`src/rtl/freq_div_bank.sv`:
```
// freq_div_bank: bank of N_CH 50%-duty clock dividers with shadowed divide reload.
// Optional macro FREQ_DIV_SYNC_EN adds i_sync, which phase-aligns every channel.
module freq_div_bank #(
    parameter int N_CH        = 2,
    parameter int CNT_WIDTH   = 8,
    parameter int DEFAULT_DIV = 43,
    localparam int SW = N_CH > 1 ? $clog2(N_CH) : 1
) (
    input  logic                 i_clk,
    input  logic                 i_rst_n,
    input  logic                 i_en,
    input  logic                 i_load,
`ifdef FREQ_DIV_SYNC_EN
    input  logic                 i_sync,
`endif
    input  logic [SW-1:0]        i_ch_sel,
    input  logic [CNT_WIDTH-1:0] i_div,
    output logic [N_CH-1:0]      o_clk_div,
    output logic [N_CH-1:0]      o_tick,
    output logic [N_CH-1:0]      o_pending,
    output logic                 o_err
);
    localparam logic [CNT_WIDTH-1:0] DEF = CNT_WIDTH'(DEFAULT_DIV);
    localparam logic [CNT_WIDTH-1:0] ONE = CNT_WIDTH'(1);

    logic ok, sync;
    assign ok = i_load && i_div != '0 && int'(i_ch_sel) < N_CH;
`ifdef FREQ_DIV_SYNC_EN
    assign sync = i_sync;
`else
    assign sync = 1'b0;
`endif

    always_ff @(posedge i_clk)
        o_err <= i_rst_n && i_load && !ok;

    genvar c;
    generate
        for (c = 0; c < N_CH; c++) begin : g_ch
            logic [CNT_WIDTH-1:0] cnt, active, shadow;
            logic clk_q, tick_q, pend_q, hit, tc;
            assign hit = ok && int'(i_ch_sel) == c;
            assign tc  = i_en && cnt == active - ONE;
            assign o_clk_div[c] = clk_q;
            assign o_tick[c]    = tick_q;
            assign o_pending[c] = pend_q;
            always_ff @(posedge i_clk) begin
                if (!i_rst_n) begin
                    cnt    <= '0;
                    active <= DEF;
                    shadow <= DEF;
                    clk_q  <= 1'b0;
                    tick_q <= 1'b0;
                    pend_q <= 1'b0;
                end else if (sync) begin
                    cnt    <= '0;
                    clk_q  <= 1'b0;
                    tick_q <= 1'b0;
                    active <= pend_q ? shadow : active;
                    pend_q <= hit;
                    shadow <= hit ? i_div : shadow;
                end else begin
                    tick_q <= tc;
                    if (tc) begin
                        // a load landing on terminal count goes straight to active
                        cnt    <= '0;
                        clk_q  <= ~clk_q;
                        active <= hit ? i_div : (pend_q ? shadow : active);
                        pend_q <= 1'b0;
                    end else begin
                        cnt    <= i_en ? cnt + ONE : cnt;
                        shadow <= hit ? i_div : shadow;
                        pend_q <= hit | pend_q;
                    end
                end
            end
        end
    endgenerate
endmodule

```
`config.mk`:
```
export PLATFORM = asap7
export DESIGN_NAME = freq_div_bank
export DESIGN_NICKNAME = d
export VERILOG_FILES = /design/src/rtl/freq_div_bank.sv
export SDC_FILE = /design/constraint.sdc
export NUM_CORES = 1
export LEC_CHECK = 0
export BUFFER_PORTS_ARGS = -buffer_cell BUFx3_ASAP7_75t_R
export CAP_MARGIN = 20
export CORE_UTILIZATION = 60
export CORNER = TC
export DETAILED_ROUTE_END_ITERATION = 6
export GPL_ROUTABILITY_DRIVEN = 1
export PLACE_DENSITY_LB_ADDON = 0.1
export SKIP_LAST_GASP = 1
export SLEW_MARGIN = 20
export SYNTH_ARGS = -nofsm -noshare
export SYNTH_HDL_FRONTEND = slang
export SYNTH_SLANG_ARGS = --single-unit
export TNS_END_PERCENT = 50
```
`constraint.sdc`:
```
# times in ps, capacitances in fF
create_clock -name i_clk -period 439 [get_ports i_clk]
set_input_delay 21.95 -clock i_clk [delete_from_list [all_inputs] [get_ports i_clk]]
set_output_delay 21.95 -clock i_clk [all_outputs]
set_load 0.5 [all_outputs]
```
### After elaboration in Yosys (flattened, before gate mapping)

Cells that the tools add are included.

| storage, ports and cells | value |
|---|---|
| input port bits | 13 |
| memory bits (writable) | 0 |
| logic and storage cells | 48 |
| memories kept | 0 |
| output and inout port bits | 7 |
| latch bits | 0 |
| bits in registers | 55 |
| ROM bits | 0 |

| operators by class | value |
|---|---|
| shift operators | 0 |
| bitwise logic cells | 8 |
| divide/modulo/power cells | 0 |
| reduce and logical (&&, ||, !) cells | 17 |
| mux-type cells | 4 |
| multiply operators | 0 |
| add/subtract/negate cells | 4 |
| order comparisons | 0 |
| equality and inequality tests | 2 |

Operators by type and width:

| kind | number |
|---|---|
| 2-to-1 mux 8 bit | 4 |
| adder 8 x 1 -> 8 bit, second input constant | 2 |
| equality test 8 bit | 2 |
| subtractor 8 x 1 -> 8 bit, second input constant | 2 |
| AND reduction 2 bit | 4 |
| nonzero test 8 bit | 1 |
| logical AND 1 bit | 7 |
| inverter 1 bit | 6 |
| nonzero test 2 bit | 2 |
| OR reduction 2 bit | 2 |
| OR 1 bit | 2 |
| zero test 1 bit | 1 |

### Depth between registers and ports, before layout

Gate-level depths: netlist of the first run.

| depth | value |
|---|---|
| word-level depth | 5 |
| gate-level depth with buffers | 9 |
| gate-level depth less buffers | 6 |

### Worst setup path after synthesis of the first run

No wires, ideal clock.

| timing path | value |
|---|---|
| kind | reg2reg |
| from | reg g_ch[0].active[1] |
| to | reg g_ch[0].active[6] |
| period minus slack after synthesis | 322.4 ps |
| slack | 116.6 ps |
| path buffers | 3 |
| stages on the path, launching flop included | 10 |
| arrival time | 304.5 ps |
| library setup time | 17.9 ps |
| required time | 421.1 ps |
| cell sequence | DFFHQNx1 BUFx6f AND4x1 BUFx6f AND5x1 OR4x2 AND4x2 BUFx6f OA211x2 OA21x2 |

| on the way | value |
|---|---|
| word-level cells in the longest chain between the ends | 4 |

RTL lines:

| element | line | text |
|---|---|---|
| start, declared | 40 | `logic [CNT_WIDTH-1:0] cnt, active, shadow;` |
| start signal, assigned | 59 | `active <= pend_q ? shadow : active;` |
| start signal, assigned | 68 | `active <= hit ? i_div : (pend_q ? shadow : active);` |
| subtractor 8 x 1 -> 8 bit | 43 | `assign tc = i_en && cnt == active - ONE;` |
| equality test 8 bit | 43 |  |
| logical AND 1 bit | 43 |  |
| AND reduction 2 bit (no line) | n/a |  |

Every way passes these cells.
A chain may end at the register's enable or synchronous reset.

### Final worst setup path of the first run

| timing path | value |
|---|---|
| from | reg g_ch[0].active[1] |
| to | reg g_ch[0].active[4] |

The elaborated chain is that of the path after synthesis.

==> summary.md, run 1 <==
| Metric | Value |
|---|---|
| Placed inst area | `50.1 µm²` |
| Cell Int Power | `0.000194 W` |
| GR Util All Layers | `7.92%` |
| Pin count of the biggest net entering global routing | `42` |
| I/O Pins | `20` |
| Reg-to-Reg Start | `g_ch[0].active[1]` |
| Worst EP required | `489 ps` |
| RSZ-0062 raised after global routing | `false` |
| Final setup margin | `75.8 ps` |
| Largest family of logic cells by synthesized area | `simple AND/OR/NAND/NOR gates` |
| FP Rows | `33` |
| VDD IR max | `1520 µV` |
| Final Net Count | `408` |
| Compound-Gate Fraction of Synth Area | `20.3%` |
| Max incr delay on CP | `87 ps` |
| Commonest non-fill, non-tap cell in the layout | `DFFHQNx1` |
| CTS tree | `built` |
| Place WS | `80.7 ps` |
| Worst Clk Skew | `6.81 ps` |
| Tcrit/Tclk final | `82.7%` |
| Die X | `11.0 µm` |
| Fin Setup TNS | `0 ps` |
| Starting density of the core | `61.4%` |
| Max-cap viol count | `0` |
| Placeable Area | `79.9 µm²` |
| Clock share of power | `28.2%` |
| Register area share after synthesis | `32.7%` |
| Mapped Area | `49.1 µm²` |
| Post-Syn Instances | `386` |
| Hold Crit Depth | `2` |
| Xor/xnor share of the synthesized area | `10.2%` |
| Reg power frac | `59.4%` |
| WL/cell | `1.70 µm` |
| Slowest cell on crit path | `DFFHQNx1` |
| Routed Antenna Nets | `0` |
| Most frequent cells in the layout | `DFFHQNx1 (55), INVx1 (38), NAND2x1 (33)` |
| Worst Min Path Start | `i_rst_n` |
| Buffers & Inverters on Critical Path | `0` |
| Vias per cell | `7.06` |
| Port Buf Inserts | `19` |
| Stages on the worst setup path | `6` |
| Critical path cell sequence | `AND4x1 > AND5x1 > OR4x2 > AND4x2 > OA211x2 > OA21x2` |
| Arrival time of the worst setup path | `413 ps` |
| DP Wirelength | `564 µm` |
| Worst r2r path cells | `6` |
| PnR Total Power | `0.000262 W` |
| Overflow after GRT | `0` |
| Final worst path period need | `363 ps` |
| #FFs+latches synth | `55` |
| Fill count | `418` |
| Die area | `122 µm²` |
| 1st-iter DRT viols | `94` |
| Die H | `11.0 µm` |
| 1st-pass router iterations | `4` |
| Vias in the first global route | `2894` |
| Routed wl M4 | `52 µm` |
| Worst Setup Start Kind | `flip-flop` |
| Crit. End Element | `flip-flop` |
| Count of final hold-check violations | `0` |
| Flop-to-flop setup slack | `76 ps` |
| First-pass GRT wire length | `1280 µm` |
| Cell Pwr Density | `5050 mW/mm²` |
| Share of cells above drive strength 1 | `35.4%` |
| H-tree depth | `2` |
| CP top delay family | `simple AND/OR/NAND/NOR gates` |
| CTS root buf | `BUFx2` |
| Switching share of power | `25.9%` |
| WL M2 | `351 µm` |
| Syn nets | `399` |
| Slew margin rel. | `60.2%` |
| Reg2reg end | `g_ch[0].active[4]` |
| CTS Buf Count | `5` |
| WS Path Type | `reg -> reg` |
| Logic pwr share | `12.4%` |
| Clk Latency, worst-skew pair | `60 ps` |
| Sw Pwr | `0.0000679 W` |
| CP max FO | `16` |
| Hold Path Sink | `g_ch[1].clk_q` |
| Avg Inst Size Synth | `0.127 µm²` |
| Yosys cell types | `31` |
| DRT Wirelength | `787 µm` |
| Reg clk slew, reported paths | `51 ps` |
| Post-CTS Setup Inserts | `0` |
| Final setup viols | `0` |
| Diodes inserted | `0` |
| Hold buffers post-CTS | `13` |
| Routed wl M3 | `375 µm` |
| Post-CTS Resized | `0` |
| Final Max Tran Viols | `0` |
| Synth async-reset ratio | `0%` |
| Top_reg_cell synth | `DFFHQNx1` |
| Max frequency | `2750 MHz` |
| Routability-driven placement congestion ratio | `0.585` |
| Final instance area | `51.8 µm²` |
| Worst hold path class | `in -> reg` |
| Leak | `48.5 nW` |
| Post-synthesis adder-cell area fraction | `0%` |
| Layout area overhead | `5.65%` |
| Maximum clock insertion buffer count | `2` |
| Worst-margin pin slew | `127 ps` |
| # clock sinks | `55` |
| Simple-gate share of the synthesized area | `28.2%` |
| Synth warn | `1` |
| Drt drc | `0` |
| Final Util | `64.9%` |
| Via Count | `3261` |
| Status | `finished clean` |
## synthesized netlist by cell type, types with 3 or more instances
| master | count | share of area [%] |
|---|---|---|
| XOR2x2 | 11 | 3.6 |
| INVx1 | 38 | 3.4 |
| XNOR2x2 | 19 | 6.2 |
| AND4x1 | 10 | 2.1 |
| NOR2x1 | 14 | 2.5 |
| AND2x2 | 13 | 2.3 |
| OR4x1 | 3 | 0.62 |
| BUFx3 | 4 | 0.71 |
| AO21x1 | 16 | 2.9 |
| BUFx6f | 4 | 1.2 |
| OR3x1 | 16 | 2.9 |
| OR5x1 | 5 | 1.2 |
| DFFHQNx1 | 55 | 33 |
| OAI21x1 | 10 | 2.4 |
| OA211x2 | 19 | 4.5 |
| AND5x1 | 8 | 1.9 |
| AO32x1 | 4 | 0.95 |
| AO211x2 | 5 | 2.4 |
| NAND2x1 | 33 | 5.9 |
| AOI211x1 | 7 | 2.5 |
| AND3x1 | 32 | 5.7 |
| BUFx2 | 23 | 3.4 |
| OR2x2 | 10 | 1.8 |
| OA21x2 | 18 | 3.7 |
## power by group through the flow
stage	clock network (W)	registers, W	logic (W)
6_report	0.0000740	0.000156	0.0000324
4_1_cts	0.0000754	0.000156	0.0000324
5_1_grt	0.0000794	0.000156	0.0000341
2_1_floorplan	0	0.000161	0.0000260
3_5_place_dp	0	0.000162	0.0000303
3_3_place_gp	0	0.000162	0.0000301
## per-layer routing
| layer | part of all wire (%) | GRT usage [%] | up-vias |
|---|---|---|---|
| M1 | - | - | 1347 |
| M2 | 45 | 19.0 | 1776 |
| M3 | 48 | 15.8 | 126 |
| M4 | 6.6 | 2.43 | 12 |
| M5 | 1.0 | 1.30 | 0 |
| M6 | 0 | 0 | 0 |
| M7 | 0 | 0 | - |
## worst max path at each step
stage | start | to | slack [ps]
after floorplan | g_ch[0].active[1] | g_ch[0].active[6] | 117
after global placement | g_ch[0].active[1] | g_ch[0].active[4] | 83
after detailed placement | g_ch[0].active[1] | g_ch[0].active[7] | 81
after CTS | g_ch[0].active[1] | g_ch[0].active[4] | 78
after global routing | g_ch[0].active[1] | g_ch[0].active[4] | 67
final | g_ch[0].active[1] | g_ch[0].active[4] | 76
## logic make-up after synthesis
group	count (synthesis)
xor+xnor	31
simple gates	149
buf+inv	69
compound gates	82
flops	55
## stage by stage
| step | cells | hold slack [ps] |
|---|---|---|
| after floorplan | 386 | 23.8 |
| after global placement | 441 | 47.7 |
| after detailed placement | 441 | 47.8 |
| after CTS | 462 | 3.76 |
| after global routing | 462 | 0.424 |
| final | 462 | 3.35 |
## flip-flops by register name, indices dropped and copies added, names as in the netlist
name,flops
g_ch.active,16
g_ch.clk_q,2
g_ch.cnt,16
g_ch.pend_q,2
g_ch.shadow,16
g_ch.tick_q,2
o_err,1
## cell type report
type	instances	area, µm²	share of cell area [%]
Multi-Input combinational cell	262	28.8	55.5
Sequential cell	55	16.0	30.9
Timing Repair Buffer	33	2.70	5.20
Tap cell	66	1.92	3.71
Inverter	38	1.66	3.21
Clock buffer	7	0.685	1.32
Clock inverter	1	0.0729	0.141
Power figures use the tool's default switching activity.
==> run 2, diff against run 1 <==
Settings changed: CORE_UTILIZATION 60 to 55.
Clock period 439 ps to 300 ps, I/O delays scaled along.
==> run 2 against run 1 <==
  * The flow now finishes with violations (negative setup slack)
  * Clock-buffer cell count is 2 lower
  * Register-to-register slack worse by 83 ps
  * Routed wire length is 19% higher
  * Critical endpoint is now g_ch[0].active[3]
  * Sequential share of layout area is 3.1 points lower
  * Final cell count is 11% higher
  * Hold slack worse by 2.9 ps
  * Critical path depth is 1 higher
  * Total power is 44% higher
==> summary.md, run 2 (synthesized netlist as in run 1, its figures left out) <==
| Metric | Value |
|---|---|
| Tcrit/Tclk final | `102%` |
| Largest regs | `g_ch.active: 16 flops, g_ch.cnt: 16 flops, g_ch.shadow: 16 flops` |
| Maximum clock insertion buffer count | `2` |
| Die X | `11.4 µm` |
| WL/cell | `1.83 µm` |
| CP max FO | `8` |
| Layout area overhead | `17.7%` |
| Placeable Area | `86.3 µm²` |
| Arrival time of the worst setup path | `355 ps` |
| CTS tree | `built` |
| 1st-pass router iterations | `4` |
| Fill count | `479` |
| Final setup viols | `22` |
| Diodes inserted | `0` |
| GR Util All Layers | `8.47%` |
| Leak | `58.9 nW` |
| Worst-margin pin slew | `144 ps` |
| Most frequent cells in the layout | `DFFHQNx1 (54), BUFx3 (54), INVx1 (37)` |
| First-pass GRT wire length | `1510 µm` |
| FP Rows | `34` |
| Drt drc | `0` |
| Cell Pwr Density | `6540 mW/mm²` |
| CTS root buf | `BUFx2` |
| Final Max Tran Viols | `0` |
| Max frequency | `3260 MHz` |
| Vias in the first global route | `3209` |
| Count of final hold-check violations | `0` |
| VDD IR max | `2920 µV` |
| Final Net Count | `458` |
| Routed Antenna Nets | `0` |
| Status | `complete, but fails checks` |
| Slowest cell on crit path | `DFFHQNx2` |
| Final instance area | `57.7 µm²` |
| Port Buf Inserts | `19` |
| Final Util | `66.9%` |
| Pin count of the biggest net entering global routing | `32` |
| Worst Clk Skew | `8.77 ps` |
| Share of cells above drive strength 1 | `45.4%` |
| Critical path cell sequence | `AND2x4 > AND5x2 > OR4x2 > AND4x2 > BUFx6f > NOR2x1 > OR3x1` |
| Final setup margin | `-7.00 ps` |
| Worst Setup Start Kind | `flip-flop` |
| H-tree depth | `2` |
| Failing checks | `negative setup slack` |
| Starting density of the core | `56.9%` |
| Clk Latency, worst-skew pair | `63 ps` |
| Die area | `131 µm²` |
| Die H | `11.4 µm` |
| I/O Pins | `20` |
| Crit. End Element | `flip-flop` |
| Max incr delay on CP | `84 ps` |
| Max-cap viol count | `0` |
| Overflow after GRT | `0` |
| 1st-iter DRT viols | `89` |
| Placed inst area | `53.7 µm²` |
| Worst hold path class | `in -> reg` |
| Slew margin rel. | `55.2%` |
| Final worst path period need | `307 ps` |
| Reg clk slew, reported paths | `57 ps` |
| Via Count | `3612` |
| Worst EP required | `348 ps` |
| DRT Wirelength | `937 µm` |
| CTS Buf Count | `5` |
| RSZ-0062 raised after global routing | `true` |
| # clock sinks | `55` |
| Vias per cell | `7.04` |
| WS Path Type | `reg -> reg` |
| DP Wirelength | `624 µm` |
| Routability-driven placement congestion ratio | `0.572` |
[run 2: cell count changes in the layout (fill, tap and decap cells not counted), sizes merged]
cell / change
AO211: +1
OA21: +1
INV: +1
BUF: +43
NOR2: +1
AO31: +1
AND4: +1
[run 2: critical path, delay by kind of cell, from the launching register on]
kind,cells,cell delay [ps]
and+or+nand+nor,6,179
DFF,1,84
buffers and inverters,1,26
[run 2: what timing repair did]
item,in CTS,in global routing
setup endpoints to repair,32,47
cloned,3,2
endpoints found under the hold margin,22,0
pin swaps,7,17
resized for setup,6,7
setup buffers,4,2
hold buffers,20,0
[run 2: area by class of cell]
cell class	instances	area, µm²	share of cell area (%)
Clock buffer	5	0.365	0.631
Clock inverter	2	0.219	0.379
Inverter	38	1.68	2.90
Multi-Input combinational cell	267	30.7	53.1
Sequential cell	55	16.1	27.8
Tap cell	68	1.98	3.44
Timing Repair Buffer	78	6.77	11.7
[run 2: power by group]
part,internal (W),switching [W]
Combinational,0.0000267,0.0000267
Clock,0.0000221,0.0000745
Sequential,0.000222,0.00000528
[run 2: final timing paths]
kind                     start           endpoint  slack (ps)  cells after the start
max          g_ch[0].active[4]  g_ch[0].active[3]          -7                      7
min                    i_rst_n              o_err         0.4                      4
max reg2reg  g_ch[0].active[4]  g_ch[0].active[3]          -7                      7
min reg2reg  g_ch[0].shadow[3]  g_ch[0].shadow[3]          71                      2
[run 2: per-stage QoR]
step	setup WS [ps]	hold slack, ps	power [W]	std cells	setup TNS, ps
floorplan	-19.6	16.9	0.000274	386	-129
global placement	-6.03	40.9	0.000284	475	-50.4
detailed placement	-11.8	40.7	0.000284	475	-158
CTS	-5.40	0.588	0.000377	509	-39.1
global route	-13.7	1.21	0.000385	513	-274
finish	-7.00	0.449	0.000377	513	-61.4
[run 2: per-layer routing]
| layer | wire, µm | part of all wire, % | track usage [%] |
|---|---|---|---|
| M2 | 411 | 44 | 21.5 |
| M3 | 439 | 47 | 16.3 |
| M4 | 74 | 7.9 | 1.80 |
| M5 | 11 | 1.2 | 1.52 |
| M6 | 0 | 0 | 0 |
| M7 | 0 | 0 | 0 |
